## src/rtl/rom_arb_pkg.sv

```systemverilog
// Shared types for the two-port ROM arbiter: FSM states, bus word types, port count.
package rom_arb_pkg;

  typedef enum logic [1:0] {
    IDLE,
    ISSUE,
    WAIT,
    RESP
  } state_t;

  typedef logic [23:0] addr_t;
  typedef logic [31:0] data_t;

  localparam int NPORT = 2;

endpackage

```

## src/rtl/rom_arbiter_if.sv

```systemverilog
// Requester-side bus of the ROM arbiter: two level-held request/address pairs and
// their ack/data/error returns. The requester is the master, the arbiter the slave.
interface rom_arbiter_if #(
  parameter int AW = 24,
  parameter int DW = 32
);
  logic          req0;
  logic          req1;
  logic [AW-1:0] addr0;
  logic [AW-1:0] addr1;
  logic          ack0;
  logic          ack1;
  logic [DW-1:0] rdata0;
  logic [DW-1:0] rdata1;
  logic          err0;
  logic          err1;

  modport master (
    output req0, req1, addr0, addr1,
    input  ack0, ack1, rdata0, rdata1, err0, err1
  );

  modport slave (
    input  req0, req1, addr0, addr1,
    output ack0, ack1, rdata0, rdata1, err0, err1
  );
endinterface

```

## src/rtl/rom_arb_rr.sv

```systemverilog
// Two-way round-robin grant. The pointer names the preferred port when both request;
// it moves to the other port after the served port's response.
module rom_arb_rr
  import rom_arb_pkg::*;
(
  input  logic             clk,
  input  logic             rstn,
  input  logic [NPORT-1:0] req,
  input  logic             advance,
  input  logic             served_id,
  output logic             gnt_id,
  output logic             gnt_vld
);

  logic ptr_q;
  logic ptr_d;

  // Pick the requesting port; on contention the pointer decides.
  always_comb begin
    gnt_vld = |req;
    gnt_id  = (req == 2'b11) ? ptr_q : req[1];
    ptr_d   = advance ? ~served_id : ptr_q;
  end

  // Pointer register, port 0 preferred out of reset.
  always_ff @(posedge clk or negedge rstn) begin
    if (!rstn) ptr_q <= 1'b0;
    else       ptr_q <= ptr_d;
  end

endmodule

```

## src/rtl/rom_arbiter.sv

```systemverilog
// Shares one Parallel_ROM between two requesters with round-robin grant and one read
// in flight. rom_addr is held for the whole read and keeps its value while idle.
// Optional feature: define ROM_ARBITER_CACHE_EN for a one-entry cache of the last good read.
module rom_arbiter
  import rom_arb_pkg::*;
#(
  parameter int AW        = 24,
  parameter int DW        = 32,
  parameter int GUARD_CYC = 4,
  parameter int TIMEOUT   = 255
) (
  input  logic          clk,
  input  logic          rstn,
  rom_arbiter_if.slave  bus,
  output logic [AW-1:0] rom_addr,
  input  logic [DW-1:0] rom_data,
  input  logic          rom_readyn,
  output logic          busy
);

  localparam int CW = 16;
  localparam logic [CW-1:0] GUARD_LAST = CW'(GUARD_CYC - 1);
  localparam logic [CW-1:0] TOUT_LAST  = CW'(TIMEOUT - 1);

  state_t        state_q, state_d;
  logic          gnt_q, gnt_d;
  logic [CW-1:0] gcnt_q, gcnt_d;
  logic [CW-1:0] tcnt_q, tcnt_d;
  logic          tout_q, tout_d;
  logic [AW-1:0] rom_addr_q, rom_addr_d;
  logic [DW-1:0] rdata0_q, rdata0_d;
  logic [DW-1:0] rdata1_q, rdata1_d;
  logic          ack0_q, ack0_d;
  logic          ack1_q, ack1_d;
  logic          err0_q, err0_d;
  logic          err1_q, err1_d;
  logic          busy_q, busy_d;
  logic          rr_id, rr_vld;
  logic [AW-1:0] req_addr;
`ifdef ROM_ARBITER_CACHE_EN
  logic [AW-1:0] tag_q, tag_d;
  logic [DW-1:0] cdata_q, cdata_d;
  logic          cvld_q, cvld_d;
`endif

  rom_arb_rr u_rr (
    .clk       (clk),
    .rstn      (rstn),
    .req       ({bus.req1, bus.req0}),
    .advance   (state_q == RESP),
    .served_id (gnt_q),
    .gnt_id    (rr_id),
    .gnt_vld   (rr_vld)
  );

  assign req_addr = rr_id ? bus.addr1 : bus.addr0;

  // Next-state logic: grant, guard wait, ROM wait with timeout, then one ack pulse.
  always_comb begin
    state_d    = state_q;
    gnt_d      = gnt_q;
    gcnt_d     = gcnt_q;
    tcnt_d     = tcnt_q;
    tout_d     = tout_q;
    rom_addr_d = rom_addr_q;
    rdata0_d   = rdata0_q;
    rdata1_d   = rdata1_q;
    ack0_d     = 1'b0;
    ack1_d     = 1'b0;
    err0_d     = 1'b0;
    err1_d     = 1'b0;
`ifdef ROM_ARBITER_CACHE_EN
    tag_d      = tag_q;
    cdata_d    = cdata_q;
    cvld_d     = cvld_q;
`endif
    case (state_q)
      IDLE: begin
        if (rr_vld) begin
          gnt_d  = rr_id;
          tout_d = 1'b0;
`ifdef ROM_ARBITER_CACHE_EN
          if (cvld_q && (tag_q == req_addr)) begin
            if (rr_id) rdata1_d = cdata_q;
            else       rdata0_d = cdata_q;
            state_d = RESP;
          end else begin
            rom_addr_d = req_addr;
            gcnt_d     = '0;
            state_d    = ISSUE;
          end
`else
          rom_addr_d = req_addr;
          gcnt_d     = '0;
          state_d    = ISSUE;
`endif
        end
      end
      ISSUE: begin
        if (gcnt_q >= GUARD_LAST) begin
          tcnt_d  = '0;
          state_d = WAIT;
        end else if (gcnt_q != '1) begin
          gcnt_d = gcnt_q + 1'b1;
        end
      end
      WAIT: begin
        if (!rom_readyn) begin
          if (gnt_q) rdata1_d = rom_data;
          else       rdata0_d = rom_data;
`ifdef ROM_ARBITER_CACHE_EN
          tag_d   = rom_addr_q;
          cdata_d = rom_data;
          cvld_d  = 1'b1;
`endif
          state_d = RESP;
        end else if ((TIMEOUT != 0) && (tcnt_q >= TOUT_LAST)) begin
          if (gnt_q) rdata1_d = '0;
          else       rdata0_d = '0;
          tout_d  = 1'b1;
          state_d = RESP;
        end else if (tcnt_q != '1) begin
          tcnt_d = tcnt_q + 1'b1;
        end
      end
      RESP: begin
        if (gnt_q) begin
          ack1_d = 1'b1;
          err1_d = tout_q;
        end else begin
          ack0_d = 1'b1;
          err0_d = tout_q;
        end
        state_d = IDLE;
      end
      default: state_d = IDLE;
    endcase
    busy_d = (state_d != IDLE);
  end

  // State and output registers; reset abandons any read without an ack.
  always_ff @(posedge clk or negedge rstn) begin
    if (!rstn) begin
      state_q    <= IDLE;
      gnt_q      <= 1'b0;
      gcnt_q     <= '0;
      tcnt_q     <= '0;
      tout_q     <= 1'b0;
      rom_addr_q <= '0;
      rdata0_q   <= '0;
      rdata1_q   <= '0;
      ack0_q     <= 1'b0;
      ack1_q     <= 1'b0;
      err0_q     <= 1'b0;
      err1_q     <= 1'b0;
      busy_q     <= 1'b0;
`ifdef ROM_ARBITER_CACHE_EN
      tag_q      <= '0;
      cdata_q    <= '0;
      cvld_q     <= 1'b0;
`endif
    end else begin
      state_q    <= state_d;
      gnt_q      <= gnt_d;
      gcnt_q     <= gcnt_d;
      tcnt_q     <= tcnt_d;
      tout_q     <= tout_d;
      rom_addr_q <= rom_addr_d;
      rdata0_q   <= rdata0_d;
      rdata1_q   <= rdata1_d;
      ack0_q     <= ack0_d;
      ack1_q     <= ack1_d;
      err0_q     <= err0_d;
      err1_q     <= err1_d;
      busy_q     <= busy_d;
`ifdef ROM_ARBITER_CACHE_EN
      tag_q      <= tag_d;
      cdata_q    <= cdata_d;
      cvld_q     <= cvld_d;
`endif
    end
  end

  assign rom_addr   = rom_addr_q;
  assign busy       = busy_q;
  assign bus.ack0   = ack0_q;
  assign bus.ack1   = ack1_q;
  assign bus.rdata0 = rdata0_q;
  assign bus.rdata1 = rdata1_q;
  assign bus.err0   = err0_q;
  assign bus.err1   = err1_q;

endmodule
```

## src/flat_wrapper.sv

```systemverilog
// flat-port wrapper written by rule: the top's interface ports become plain ports
module rom_arbiter_flat import rom_arb_pkg::*;
#(
  parameter int AW        = 24,
  parameter int DW        = 32,
  parameter int GUARD_CYC = 4,
  parameter int TIMEOUT   = 255
)
  (clk, rstn, rom_addr, rom_data, rom_readyn, busy, bus_req0, bus_req1, bus_addr0, bus_addr1, bus_ack0, bus_ack1, bus_rdata0, bus_rdata1, bus_err0, bus_err1);
  rom_arbiter_if #(.AW(AW), .DW(DW)) bus_i ();
  input  logic clk;
  input  logic rstn;
  output logic [AW-1:0] rom_addr;
  input  logic [DW-1:0] rom_data;
  input  logic rom_readyn;
  output logic busy;
  input wire logic [$bits(bus_i.req0)-1:0] bus_req0;
  input wire logic [$bits(bus_i.req1)-1:0] bus_req1;
  input wire logic [$bits(bus_i.addr0)-1:0] bus_addr0;
  input wire logic [$bits(bus_i.addr1)-1:0] bus_addr1;
  output wire logic [$bits(bus_i.ack0)-1:0] bus_ack0;
  output wire logic [$bits(bus_i.ack1)-1:0] bus_ack1;
  output wire logic [$bits(bus_i.rdata0)-1:0] bus_rdata0;
  output wire logic [$bits(bus_i.rdata1)-1:0] bus_rdata1;
  output wire logic [$bits(bus_i.err0)-1:0] bus_err0;
  output wire logic [$bits(bus_i.err1)-1:0] bus_err1;
  assign bus_i.req0 = bus_req0;
  assign bus_i.req1 = bus_req1;
  assign bus_i.addr0 = bus_addr0;
  assign bus_i.addr1 = bus_addr1;
  assign bus_ack0 = bus_i.ack0;
  assign bus_ack1 = bus_i.ack1;
  assign bus_rdata0 = bus_i.rdata0;
  assign bus_rdata1 = bus_i.rdata1;
  assign bus_err0 = bus_i.err0;
  assign bus_err1 = bus_i.err1;
  rom_arbiter #(.AW(AW), .DW(DW), .GUARD_CYC(GUARD_CYC), .TIMEOUT(TIMEOUT)) u_core (.clk(clk), .rstn(rstn), .bus(bus_i), .rom_addr(rom_addr), .rom_data(rom_data), .rom_readyn(rom_readyn), .busy(busy));
endmodule
```

## config.mk

```make
export PLATFORM = asap7
export DESIGN_NAME = rom_arbiter_flat
export DESIGN_NICKNAME = d
export VERILOG_FILES = /design/src/rtl/rom_arb_pkg.sv /design/src/rtl/rom_arbiter_if.sv /design/src/rtl/rom_arb_rr.sv /design/src/rtl/rom_arbiter.sv /design/src/flat_wrapper.sv
export SDC_FILE = /design/constraint.sdc
export NUM_CORES = 1
export LEC_CHECK = 0
export ABC_AREA = 1
export BUFFER_PORTS_ARGS = -buffer_cell BUFx2_ASAP7_75t_R
export CAP_MARGIN = 20
export CORE_AREA = 1 1 14.9 15.1
export CORNER = WC
export DETAILED_ROUTE_END_ITERATION = 7
export DIE_AREA = 0 0 15.9 16.1
export PLACE_DENSITY = 0.78
export SETUP_SLACK_MARGIN = 50.0
export SLEW_MARGIN = 0
export SYNTH_ARGS = -nofsm -noshare
export SYNTH_HDL_FRONTEND = slang
export SYNTH_HIERARCHICAL = 1
export SYNTH_MINIMUM_KEEP_SIZE = 0
export SYNTH_SLANG_ARGS = --single-unit
```

## constraint.sdc

```tcl
# times in ps, capacitances in fF
create_clock -name clk -period 460 [get_ports clk]
set_input_delay 92 -clock clk [delete_from_list [all_inputs] [get_ports clk]]
set_output_delay 92 -clock clk [all_outputs]
set_load 0.5 [all_outputs]
```

==> results of run 1 <==
[worst paths after layout]
check                             startpoint                   end  slack (ps)  cells past startpoint
max                        u_core/tcnt_q[12]  u_core/bus.rdata1[2]          28                     10
min                                     rstn    u_core/rom_addr[4]           6                      2
max reg2reg                u_core/tcnt_q[12]  u_core/bus.rdata1[2]          28                     10
min reg2reg                u_core/gcnt_q[14]     u_core/gcnt_q[14]          87                      1
max in group asynchronous               rstn   u_core/rom_addr[16]         300                      3
min in group clk                 rom_data[4]  u_core/bus.rdata0[4]          10                      3
[cell usage after synthesis, types with 3 or more instances]
| cell | number |
|---|---|
| NOR2x2 | 6 |
| INVx1 | 139 |
| AND3x1 | 3 |
| NAND2x1 | 141 |
| OA211x2 | 24 |
| INVx2 | 3 |
| OR3x1 | 5 |
| AO21x1 | 25 |
| DFFASRHQNx1 | 130 |
| AND2x2 | 10 |
| BUFx3 | 7 |
| AOI21x1 | 8 |
| NOR2x1 | 36 |
| NAND2x2 | 9 |
| OAI21x1 | 85 |
| BUFx2 | 19 |
[through the flow]
stage / instances / total power, mW / util, % / cell area [µm²]
after detailed placement: 1078 / 0.8346 / 62.93 / 119.8
after floorplan: 793 / 0.7071 / - / 104.2
after global routing: 1152 / 1.187 / 69.03 / 131.4
final: 1152 / 1.142 / 69.03 / 131.4
after CTS: 1136 / 1.125 / 67.52 / 128.5
after global placement: 1078 / 0.8292 / 62.93 / 119.8
[flip-flops by register name, indices dropped and copies added (netlist names), 2 cells and up]
name / count
u_core/gcnt_q: 16
u_core/state_q: 2
u_core/bus.rdata0: 32
u_core/rom_addr: 24
u_core/tcnt_q: 16
u_core/bus.rdata1: 32
[cell usage in the layout, fill, tap and decap left out, types with 16 or more instances in the layout]
cell type,n
BUFx10,20
OA211x2,24
TIEHIx1,130
NAND2x1,79
AO21x1,25
DFFASRHQNx1,130
BUFx2,216
BUFx6f,16
NOR2x1,34
INVx1,137
NAND2x2,72
OAI21x1,85
[metal layers]
layer,global-route usage [%],vias to the layer above
M1,-,2629
M2,20.35,3619
M3,18.20,455
M4,3.224,128
M5,3.546,0
M6,0,0
M7,0,-
[cell type report]
| type | instances | area share (%) |
|---|---|---|
| tie | 130 | 4.328 |
| clock buffer | 25 | 3.562 |
| inverter | 144 | 4.905 |
| clock inverter | 6 | 0.3773 |
| sequential | 130 | 37.51 |
| multi-input combinational | 362 | 30.57 |
| tap | 102 | 2.264 |
| timing repair buffer | 253 | 16.49 |
[power by group through the flow]
stage	Combinational [mW]	Clock (mW)	Sequential, mW
3_5_place_dp	0.481	0	0.354
5_1_grt	0.553	0.281	0.352
6_report	0.524	0.269	0.349
2_1_floorplan	0.354	0	0.353
4_1_cts	0.504	0.272	0.349
3_3_place_gp	0.477	0	0.353
[repair_timing]
item,CTS,global route
cloned,3,7
endpoints found under the hold margin,40,0
endpoints found under the setup margin,91,87
resized for setup,37,38
hold buffers,1,0
setup buffers,23,9
pin swaps,9,15
[kinds of logic after synthesis]
family	synth area share [%]
flip-flops	52.18
AO/OA/AOI/OAI	17.13
buffers and inverters	9.308
other	0.09262
AND/OR/NAND/NOR	21.29
[worst max-delay path: stages (launching register included)]
cell	delay, ps
DFFASRHQNx1	109
NAND2x2	30
NOR2x1	25
NAND2x2	22
NOR2x1	23
AOI21x1	31
BUFx6f	33
NAND2x2	19
BUFx6f	43
BUFx12f	36
OAI21x1	19
==> summary.txt, run 1 <==
Total CTS buffers = 17
WL M4 = 206 µm
Lkg Pwr = 1398 nW
Port Buffers = 177
M2 WL = 670 µm
Register area share after synthesis = 52.18%
Worst-Skew Late Latency = 123 ps
Ys async rst share = 100.0%
H-tree Lvls = 4
Final WL = 1969 µm
Maximum clock path buffer count = 2
Yosys top cell by area = DFFASRHQNx1
Root buf cell = BUFx4
Power Dens Cells = 8692 nW/µm²
M3 wire len = 977 µm
Status = complete, no violations
Crit start category = flip-flop
Die height = 16.10 µm
Share of layout cells above drive strength 1 = 39.05%
Hold Slack = 5.880 ps
Avg Cell Area, Syn = 0.1420 µm²
Starting DRT DRC Count = 158
Largest cells by area after synthesis = DFFASRHQNx1 52%, NAND2x1 13%, OAI21x1 10%
Total Negative Setup Slacks = 0 ps
Core area = 190.4 µm²
Worst hold path type = primary input to asynchronous set/reset pin
Clock Power Share = 23.6%
Worst Tran Pin Value = 142.9 ps
Rel. slew slack = 55.35%
All-Layer GR Usage = 9.190%
Die ar. = 256.0 µm²
WP data arrival = 517 ps
Via count = 6831
Starting Density = 49.62%
Combinational share of power = 45.9%
TritonCTS Sinks = 130
Post-detail-place hpwl = 1396 µm
CTS tree = done
Critical path type = flip-flop to flip-flop
Final Hold Viols = 0
FMAX = 2.314 GHz
Reg clk slew, reported paths = 21 ps
WP data required = 545 ps
Worst Path Max Fanout = 8
Post-synth cell types = 27
GP Congestion = 0.5501
Min cycle time layout = 432.1 ps
Setup crit end kind = flip-flop
P_int = 0.7296 mW
Global-route wire length before repair = 3044 µm
#FFs+latches synth = 130
Global route overflow = 0
Sw power = 0.4112 mW
FP Rows = 51
Part of the power in registers = 30.5%
IO Pins = 178
Number of nets in the layout = 1123
Drt first pass iters = 4
Maxcap violations = 0
Multi-input logic area = 40.17 µm²
YS warnings = 34
Synth top area share = 52.18%
RSZ-0062 raised after global routing = true
Dpl ws = 5.654 ps
Syn Std Cell Area = 94.45 µm²
Worst setup margin = 27.89 ps
Clock skew = 8.819 ps
Top FF cell, synth = DFFASRHQNx1
Area Growth Syn to Fin = 39.12%
Switching part of the total = 36.00%
# DRC = 0
Cells after synthesis = 665
Vias/cell = 5.930
Register area = 49.28 µm²
Antenna Violating Nets Remaining = 0
Final setup violation count = 0
Vias in the first global route = 6371
Pin count of the biggest net entering global routing = 50
# diodes = 0
Max IR drop VDD = 3.172 mV
Die Width = 15.90 µm
Routed wire length per instance = 1.709 µm
Max-slew violation count = 0
Final period util = 93.94%
FILL cells = 930
Highest metal used = M5
Power figures use the tool's default switching activity.
==> run 2: changes to the inputs <==
--- a/config.mk
+++ b/config.mk
@@ -8,10 +8,10 @@
 export ABC_AREA = 1
 export BUFFER_PORTS_ARGS = -buffer_cell BUFx2_ASAP7_75t_R
 export CAP_MARGIN = 20
-export CORE_AREA = 1 1 14.9 15.1
+export CORE_AREA = 1 1 13.7 16.4
 export CORNER = WC
 export DETAILED_ROUTE_END_ITERATION = 7
-export DIE_AREA = 0 0 15.9 16.1
+export DIE_AREA = 0 0 14.7 17.4
 export PLACE_DENSITY = 0.78
 export SETUP_SLACK_MARGIN = 50.0
 export SLEW_MARGIN = 0
==> run 2 against run 1 <==
Against the previous run:
- clock skew is 0.83 ps higher
- clock power is 5% lower
- via count is 0.42% lower
- critical endpoint is now u_core/bus.rdata1[24]
==> summary.txt, run 2 (synthesized netlist as in run 1, its figures left out) <==
TritonCTS Sinks = 130 (unchanged)
FILL cells = 965 (+3.8%)
H-tree Lvls = 4 (unchanged)
Power Dens Cells = 8634 nW/µm² (-0.67%)
IO Pins = 178 (unchanged)
Status = complete, no violations
Fin cells = 1154 (+0.17%)
Clock skew = 9.647 ps (+0.8278 ps)
FP Rows = 56 (+9.8%)
Final Hold Viols = 0 (unchanged)
Routed wire length per instance = 1.729 µm (+1.1%)
CP bufs+invs = 2 (-1)
Post-detail-place hpwl = 1449 µm (+3.8%)
CTS tree = done
All-Layer GR Usage = 9.686% (+0.50 points)
Crit-path max cell delay = 100 ps (-9 ps)
Global-route wire length before repair = 3161 µm (+3.8%)
Starting Density = 49.44% (-0.18 points)
Crit start category = flip-flop
Max IR drop VDD = 3.143 mV (-0.91%)
Reg clk slew, reported paths = 23 ps (about the same)
Rel. slew slack = 42.18% (-13 points)
CP max-delay cell = DFFASRHQNx1
Cells after DPL = 1089 (+1.0%)
Drt first pass iters = 3 (-1)
Share of layout cells above drive strength 1 = 38.58% (-0.47 points)
Lkg Pwr = 1395 nW (-0.17%)
# DRC = 0 (unchanged)
Vias/cell = 5.894 (-0.60%)
Pin count of the biggest net entering global routing = 50 (unchanged)
FMAX = 2.273 GHz (-1.8%)
RSZ-0062 raised after global routing = true
Setup crit end kind = flip-flop
Core area = 191.1 µm² (+0.37%)
Commonest non-fill, non-tap cell in the layout = BUFx2
Worst Tran Pin Value = 185.0 ps (+42.12 ps)
Critical path type = flip-flop to flip-flop
# diodes = 0 (unchanged)
Worst Path Max Fanout = 7 (-1)
Max-slew violation count = 0 (unchanged)
Via count = 6802 (-0.42%)
Multi-input logic area = 40.23 µm² (+0.15%)
Crit-path leading delay family = simple AND/OR/NAND/NOR gates
WP data arrival = 525 ps (+8 ps)
Most frequent cells in the layout = 206 x BUFx2, 138 x INVx1, 130 x DFFASRHQNx1, 130 x TIEHIx1, 85 x OAI21x1
Hold Slack = 9.018 ps (+3.138 ps)
Total CTS buffers = 17 (unchanged)
Starting DRT DRC Count = 123 (-22%)
Final WL = 1995 µm (+1.3%)
Min cycle time layout = 440.0 ps (+7.857 ps)
Maxcap violations = 0 (unchanged)
Final period util = 95.64% (+1.7 points)
Register area = 49.28 µm² (unchanged)
Maximum clock path buffer count = 2 (unchanged)
Antenna Violating Nets Remaining = 0 (unchanged)
CP cell instances = NOR2x2, NAND2x1, NOR2x2, NOR2x1, AOI21x1, BUFx3, NAND2x2, BUFx6f, NAND2x2, OAI21x1
Die height = 17.40 µm (+8.1%)
Global route overflow = 0 (unchanged)
Port Buffers = 177 (unchanged)
Area Growth Syn to Fin = 39.02% (about the same)
Root buf cell = BUFx4
Worst-Skew Late Latency = 123 ps (about the same)
GP Congestion = 0.5562 (+1.1%)
Total Negative Setup Slacks = 0 ps (unchanged)
Die Width = 14.70 µm (-7.5%)
Final setup violation count = 0 (unchanged)
Worst hold path type = primary input to flip-flop
WP data required = 545 ps (about the same)
Die ar. = 255.8 µm² (about the same)
Number of nets in the layout = 1115 (-0.71%)
Vias in the first global route = 6609 (+3.7%)
-- run 2: cell types whose count changed in the layout (fill, tap and decap cells not counted), sizes merged --
cell / before / now
BUF: 278 / 265
INV: 150 / 155
-- run 2: layout make-up --
type | count | share of cell area [%]
tap | 112 | 2.487
clock buffer | 20 | 3.009
sequential | 130 | 37.53
timing repair buffer | 245 | 16.39
clock inverter | 11 | 0.7217
multi-input combinational | 362 | 30.64
tie | 130 | 4.330
inverter | 144 | 4.897
-- run 2: stage by stage --
step	power [mW]	instance area, µm²	setup WS, ps	util, %
after global placement	0.8284	120.2	13.51	62.90
final	1.134	131.3	20.04	68.73
after global routing	1.176	131.3	5.047	68.73
after floorplan	0.7071	104.2	2.612	-
after CTS	1.126	129.9	19.35	67.99
after detailed placement	0.8338	120.2	5.900	62.90
-- run 2: routing by layer --
metal	share of wire [%]	track usage (%)	wire [µm]
M7	0	0	0
M6	0	0	0
M5	6.1	4.220	122
M4	9.3	2.585	185
M3	52	20.52	1037
M2	33	20.19	650
-- run 2: power by group --
| group | leakage (nW) | internal (mW) | switching (mW) | total, mW |
|---|---|---|---|---|
| Combinational | 1030 | 0.241 | 0.285 | 0.527 |
| Clock | 96.5 | 0.149 | 0.107 | 0.256 |
| Sequential | 268 | 0.324 | 0.0258 | 0.350 |
-- run 2: worst register-to-register path, stage delays in order, from the launching register on --
cell and delay, ps:
DFFASRHQNx1 100, NOR2x2 28, NAND2x1 27, NOR2x2 23
NOR2x1 22, AOI21x1 20, BUFx3 40, NAND2x2 55
BUFx6f 57, NAND2x2 19, OAI21x1 12
-- run 2: worst paths after layout --
kind	depth (start not counted)	start	slack (ps)	endpoint
setup / recovery	10	u_core/tcnt_q[2]	20	u_core/bus.rdata1[24]
hold / removal	3	rom_data[15]	9	u_core/bus.rdata0[15]
setup reg to reg	10	u_core/tcnt_q[2]	20	u_core/bus.rdata1[24]
hold reg to reg	1	u_core/gcnt_q[13]	89	u_core/gcnt_q[13]
max in group asynchronous	3	rstn	346	u_core/bus.rdata1[30]
min in group asynchronous	3	rstn	37	u_core/rom_addr[0]
-- run 2: timing repair --
| item | 4_1_cts | 5_1_grt |
|---|---|---|
| endpoints found under the setup margin | 80 | 82 |
| cloned | 9 | 1 |
| gates resized for setup | 50 | 15 |
| hold buffers | 2 | 0 |
| pin swaps | 10 | 17 |
| hold endpoints to repair | 16 | 0 |
| setup buffers | 16 | 6 |
==> run 3: changes to the inputs <==
--- a/config.mk
+++ b/config.mk
@@ -13,6 +13,7 @@
 export DETAILED_ROUTE_END_ITERATION = 7
 export DIE_AREA = 0 0 14.7 17.4
 export PLACE_DENSITY = 0.78
+export RECOVER_POWER = 50
 export SETUP_SLACK_MARGIN = 50.0
 export SLEW_MARGIN = 0
 export SYNTH_ARGS = -nofsm -noshare
==> run 3 against run 2 <==
Against the previous run:
- the flow now finishes with violations (slew limit)
- via count up 0.10%
- die area is the same
- flip-flop and latch count stayed put
- worst hold slack better by 0.33 ps
- combinational power barely moved
- global-route usage stayed put
- critical path type unchanged
==> summary.txt, run 3 (synthesized netlist as in run 1, its figures left out) <==
Max IR drop VDD = 3.138 mV (-0.14%)
Post-detail-place hpwl = 1449 µm (unchanged)
Die Width = 14.70 µm (unchanged)
Setup crit end kind = flip-flop
Maxcap violations = 0 (unchanged)
Min cycle time layout = 439.5 ps (-0.4891 ps)
Worst hold path type = primary input to flip-flop
Worst Path Max Fanout = 7 (unchanged)
Power Dens Cells = 8633 nW/µm² (about the same)
FP Rows = 56 (unchanged)
# diodes = 0 (unchanged)
Vias in the first global route = 6609 (unchanged)
WP data arrival = 525 ps (about the same)
# DRC = 0 (unchanged)
Most frequent cells in the layout = 210 x BUFx2, 138 x INVx1, 130 x DFFASRHQNx1, 130 x TIEHIx1, 85 x OAI21x1
Total Negative Setup Slacks = 0 ps (unchanged)
Die height = 17.40 µm (unchanged)
Die ar. = 255.8 µm² (unchanged)
CTS tree = done
Starting DRT DRC Count = 131 (+6.5%)
Starting Density = 49.44% (unchanged)
Final period util = 95.54% (-0.11 points)
Number of nets in the layout = 1115 (unchanged)
GP Congestion = 0.5562 (unchanged)
Routed wire length per instance = 1.730 µm (about the same)
Worst-Skew Late Latency = 122 ps (about the same)
Max-slew violation count = 50 (+50)
Status = finished with violations
Vias/cell = 5.900 (+0.10%)
Lkg Pwr = 1391 nW (-0.32%)
Rel. slew slack = -3.928% (-46 points)
Setup slack, reg-to-reg = 21 ps (about the same)
Drt first pass iters = 4 (+1)
Via count = 6809 (+0.10%)
Crit start category = flip-flop
Failing checks = slew limit
Share of layout cells above drive strength 1 = 38.48% (-0.096 points)
Root buf cell = BUFx4
Commonest non-fill, non-tap cell in the layout = BUFx2
Antenna Violating Nets Remaining = 0 (unchanged)
All-Layer GR Usage = 9.686% (unchanged)
IO Pins = 178 (unchanged)
Clock skew = 9.403 ps (-0.2436 ps)
RSZ-0062 raised after global routing = true
Reg clk slew, reported paths = 23 ps (about the same)
Worst setup margin = 20.52 ps (+0.4891 ps)
Final WL = 1996 µm (about the same)
Port Buffers = 177 (unchanged)
H-tree Lvls = 4 (unchanged)
Critical path type = flip-flop to flip-flop
FILL cells = 967 (+0.21%)
Worst Tran Pin Value = 332.6 ps (+147.6 ps)
Area Growth Syn to Fin = 38.85%
Total CTS buffers = 17 (unchanged)
Dpl ws = 5.900 ps (unchanged)
Global-route wire length before repair = 3161 µm (unchanged)
WP data required = 545 ps (about the same)
Global route overflow = 0 (unchanged)
Final setup violation count = 0 (unchanged)
FMAX = 2.275 GHz (+0.11%)
Pin count of the biggest net entering global routing = 50 (unchanged)
Maximum clock path buffer count = 2 (unchanged)
Final Hold Viols = 0 (unchanged)
Core area = 191.1 µm² (unchanged)
TritonCTS Sinks = 130 (unchanged)
==> run 3: cell types whose count changed in the layout (fill, tap and decap cells not counted) <==
| cell | before | now |
|---|---|---|
| BUFx2 | 206 | 210 |
| BUFx5 | 5 | 3 |
| NOR2x1 | 34 | 35 |
| BUFx4 | 1 | 2 |
| NOR2x2 | 8 | 7 |
| BUFx3 | 8 | 5 |
==> run 3: timing repair <==
action,4_1_cts,5_1_grt
setup endpoints to repair,80,82
gates cloned,9,1
hold buffers,2,0
resized for setup,50,15
setup buffers,16,6
endpoints found under the hold margin,16,0
pin swaps,10,17
==> run 3: report_power, final <==
part           switching, mW  internal, mW  total, mW
Clock                  0.108         0.149      0.257
Sequential            0.0258         0.324      0.350
Combinational          0.284         0.240      0.525
Total                  0.418         0.713       1.13
==> run 3: final timing paths <==
check,startpoint,endpoint,depth (start not counted)
max,u_core/tcnt_q[2],u_core/bus.rdata1[24],10
min,rom_data[15],u_core/bus.rdata0[15],3
max reg2reg,u_core/tcnt_q[2],u_core/bus.rdata1[24],10
min reg2reg,u_core/gcnt_q[13],u_core/gcnt_q[13],1
max in group asynchronous,rstn,u_core/bus.rdata0[31],3
min in group asynchronous,rstn,u_core/rom_addr[0],3
==> run 3: routing by layer <==
metal	global-route usage [%]	vias up	wire, µm
M5	4.220	0	122
M1	-	2613	-
M3	20.52	434	1039
M4	2.585	128	188
M2	20.19	3634	644
M6	0	0	0
M7	0	-	0
==> run 3: area by class of cell <==
cell class                 count  area, µm²  share of cell area [%]
sequential                   130      49.28                   37.58
inverter                     144      6.430                   4.903
clock inverter                11     0.9477                  0.7226
tap                          112      3.266                   2.490
timing repair buffer         245      21.42                   16.33
tie                          130      5.686                   4.336
clock buffer                  20      3.951                   3.013
multi-input combinational    362      40.17                   30.63
==> run 3: worst max-delay path: stages (launching register included) <==
cell,delay [ps]
DFFASRHQNx1,100
NOR2x2,28
NAND2x1,27
NOR2x2,23
NOR2x1,22
AOI21x1,20
BUFx3,40
NAND2x2,54
BUFx6f,54
NAND2x2,17
OAI21x1,12
==> run 3: metrics by stage <==
step	cell area, µm²	util [%]	hold slack, ps	power, mW	cells
6_report	131.1	68.64	9.352	1.132	1154
5_1_grt	131.1	68.64	5.263	1.175	1154
3_3_place_gp	120.2	62.90	87.21	0.8284	1089
3_5_place_dp	120.2	62.90	87.33	0.8338	1089
2_1_floorplan	104.2	-	63.75	0.7071	793
4_1_cts	129.9	67.99	5.852	1.126	1147
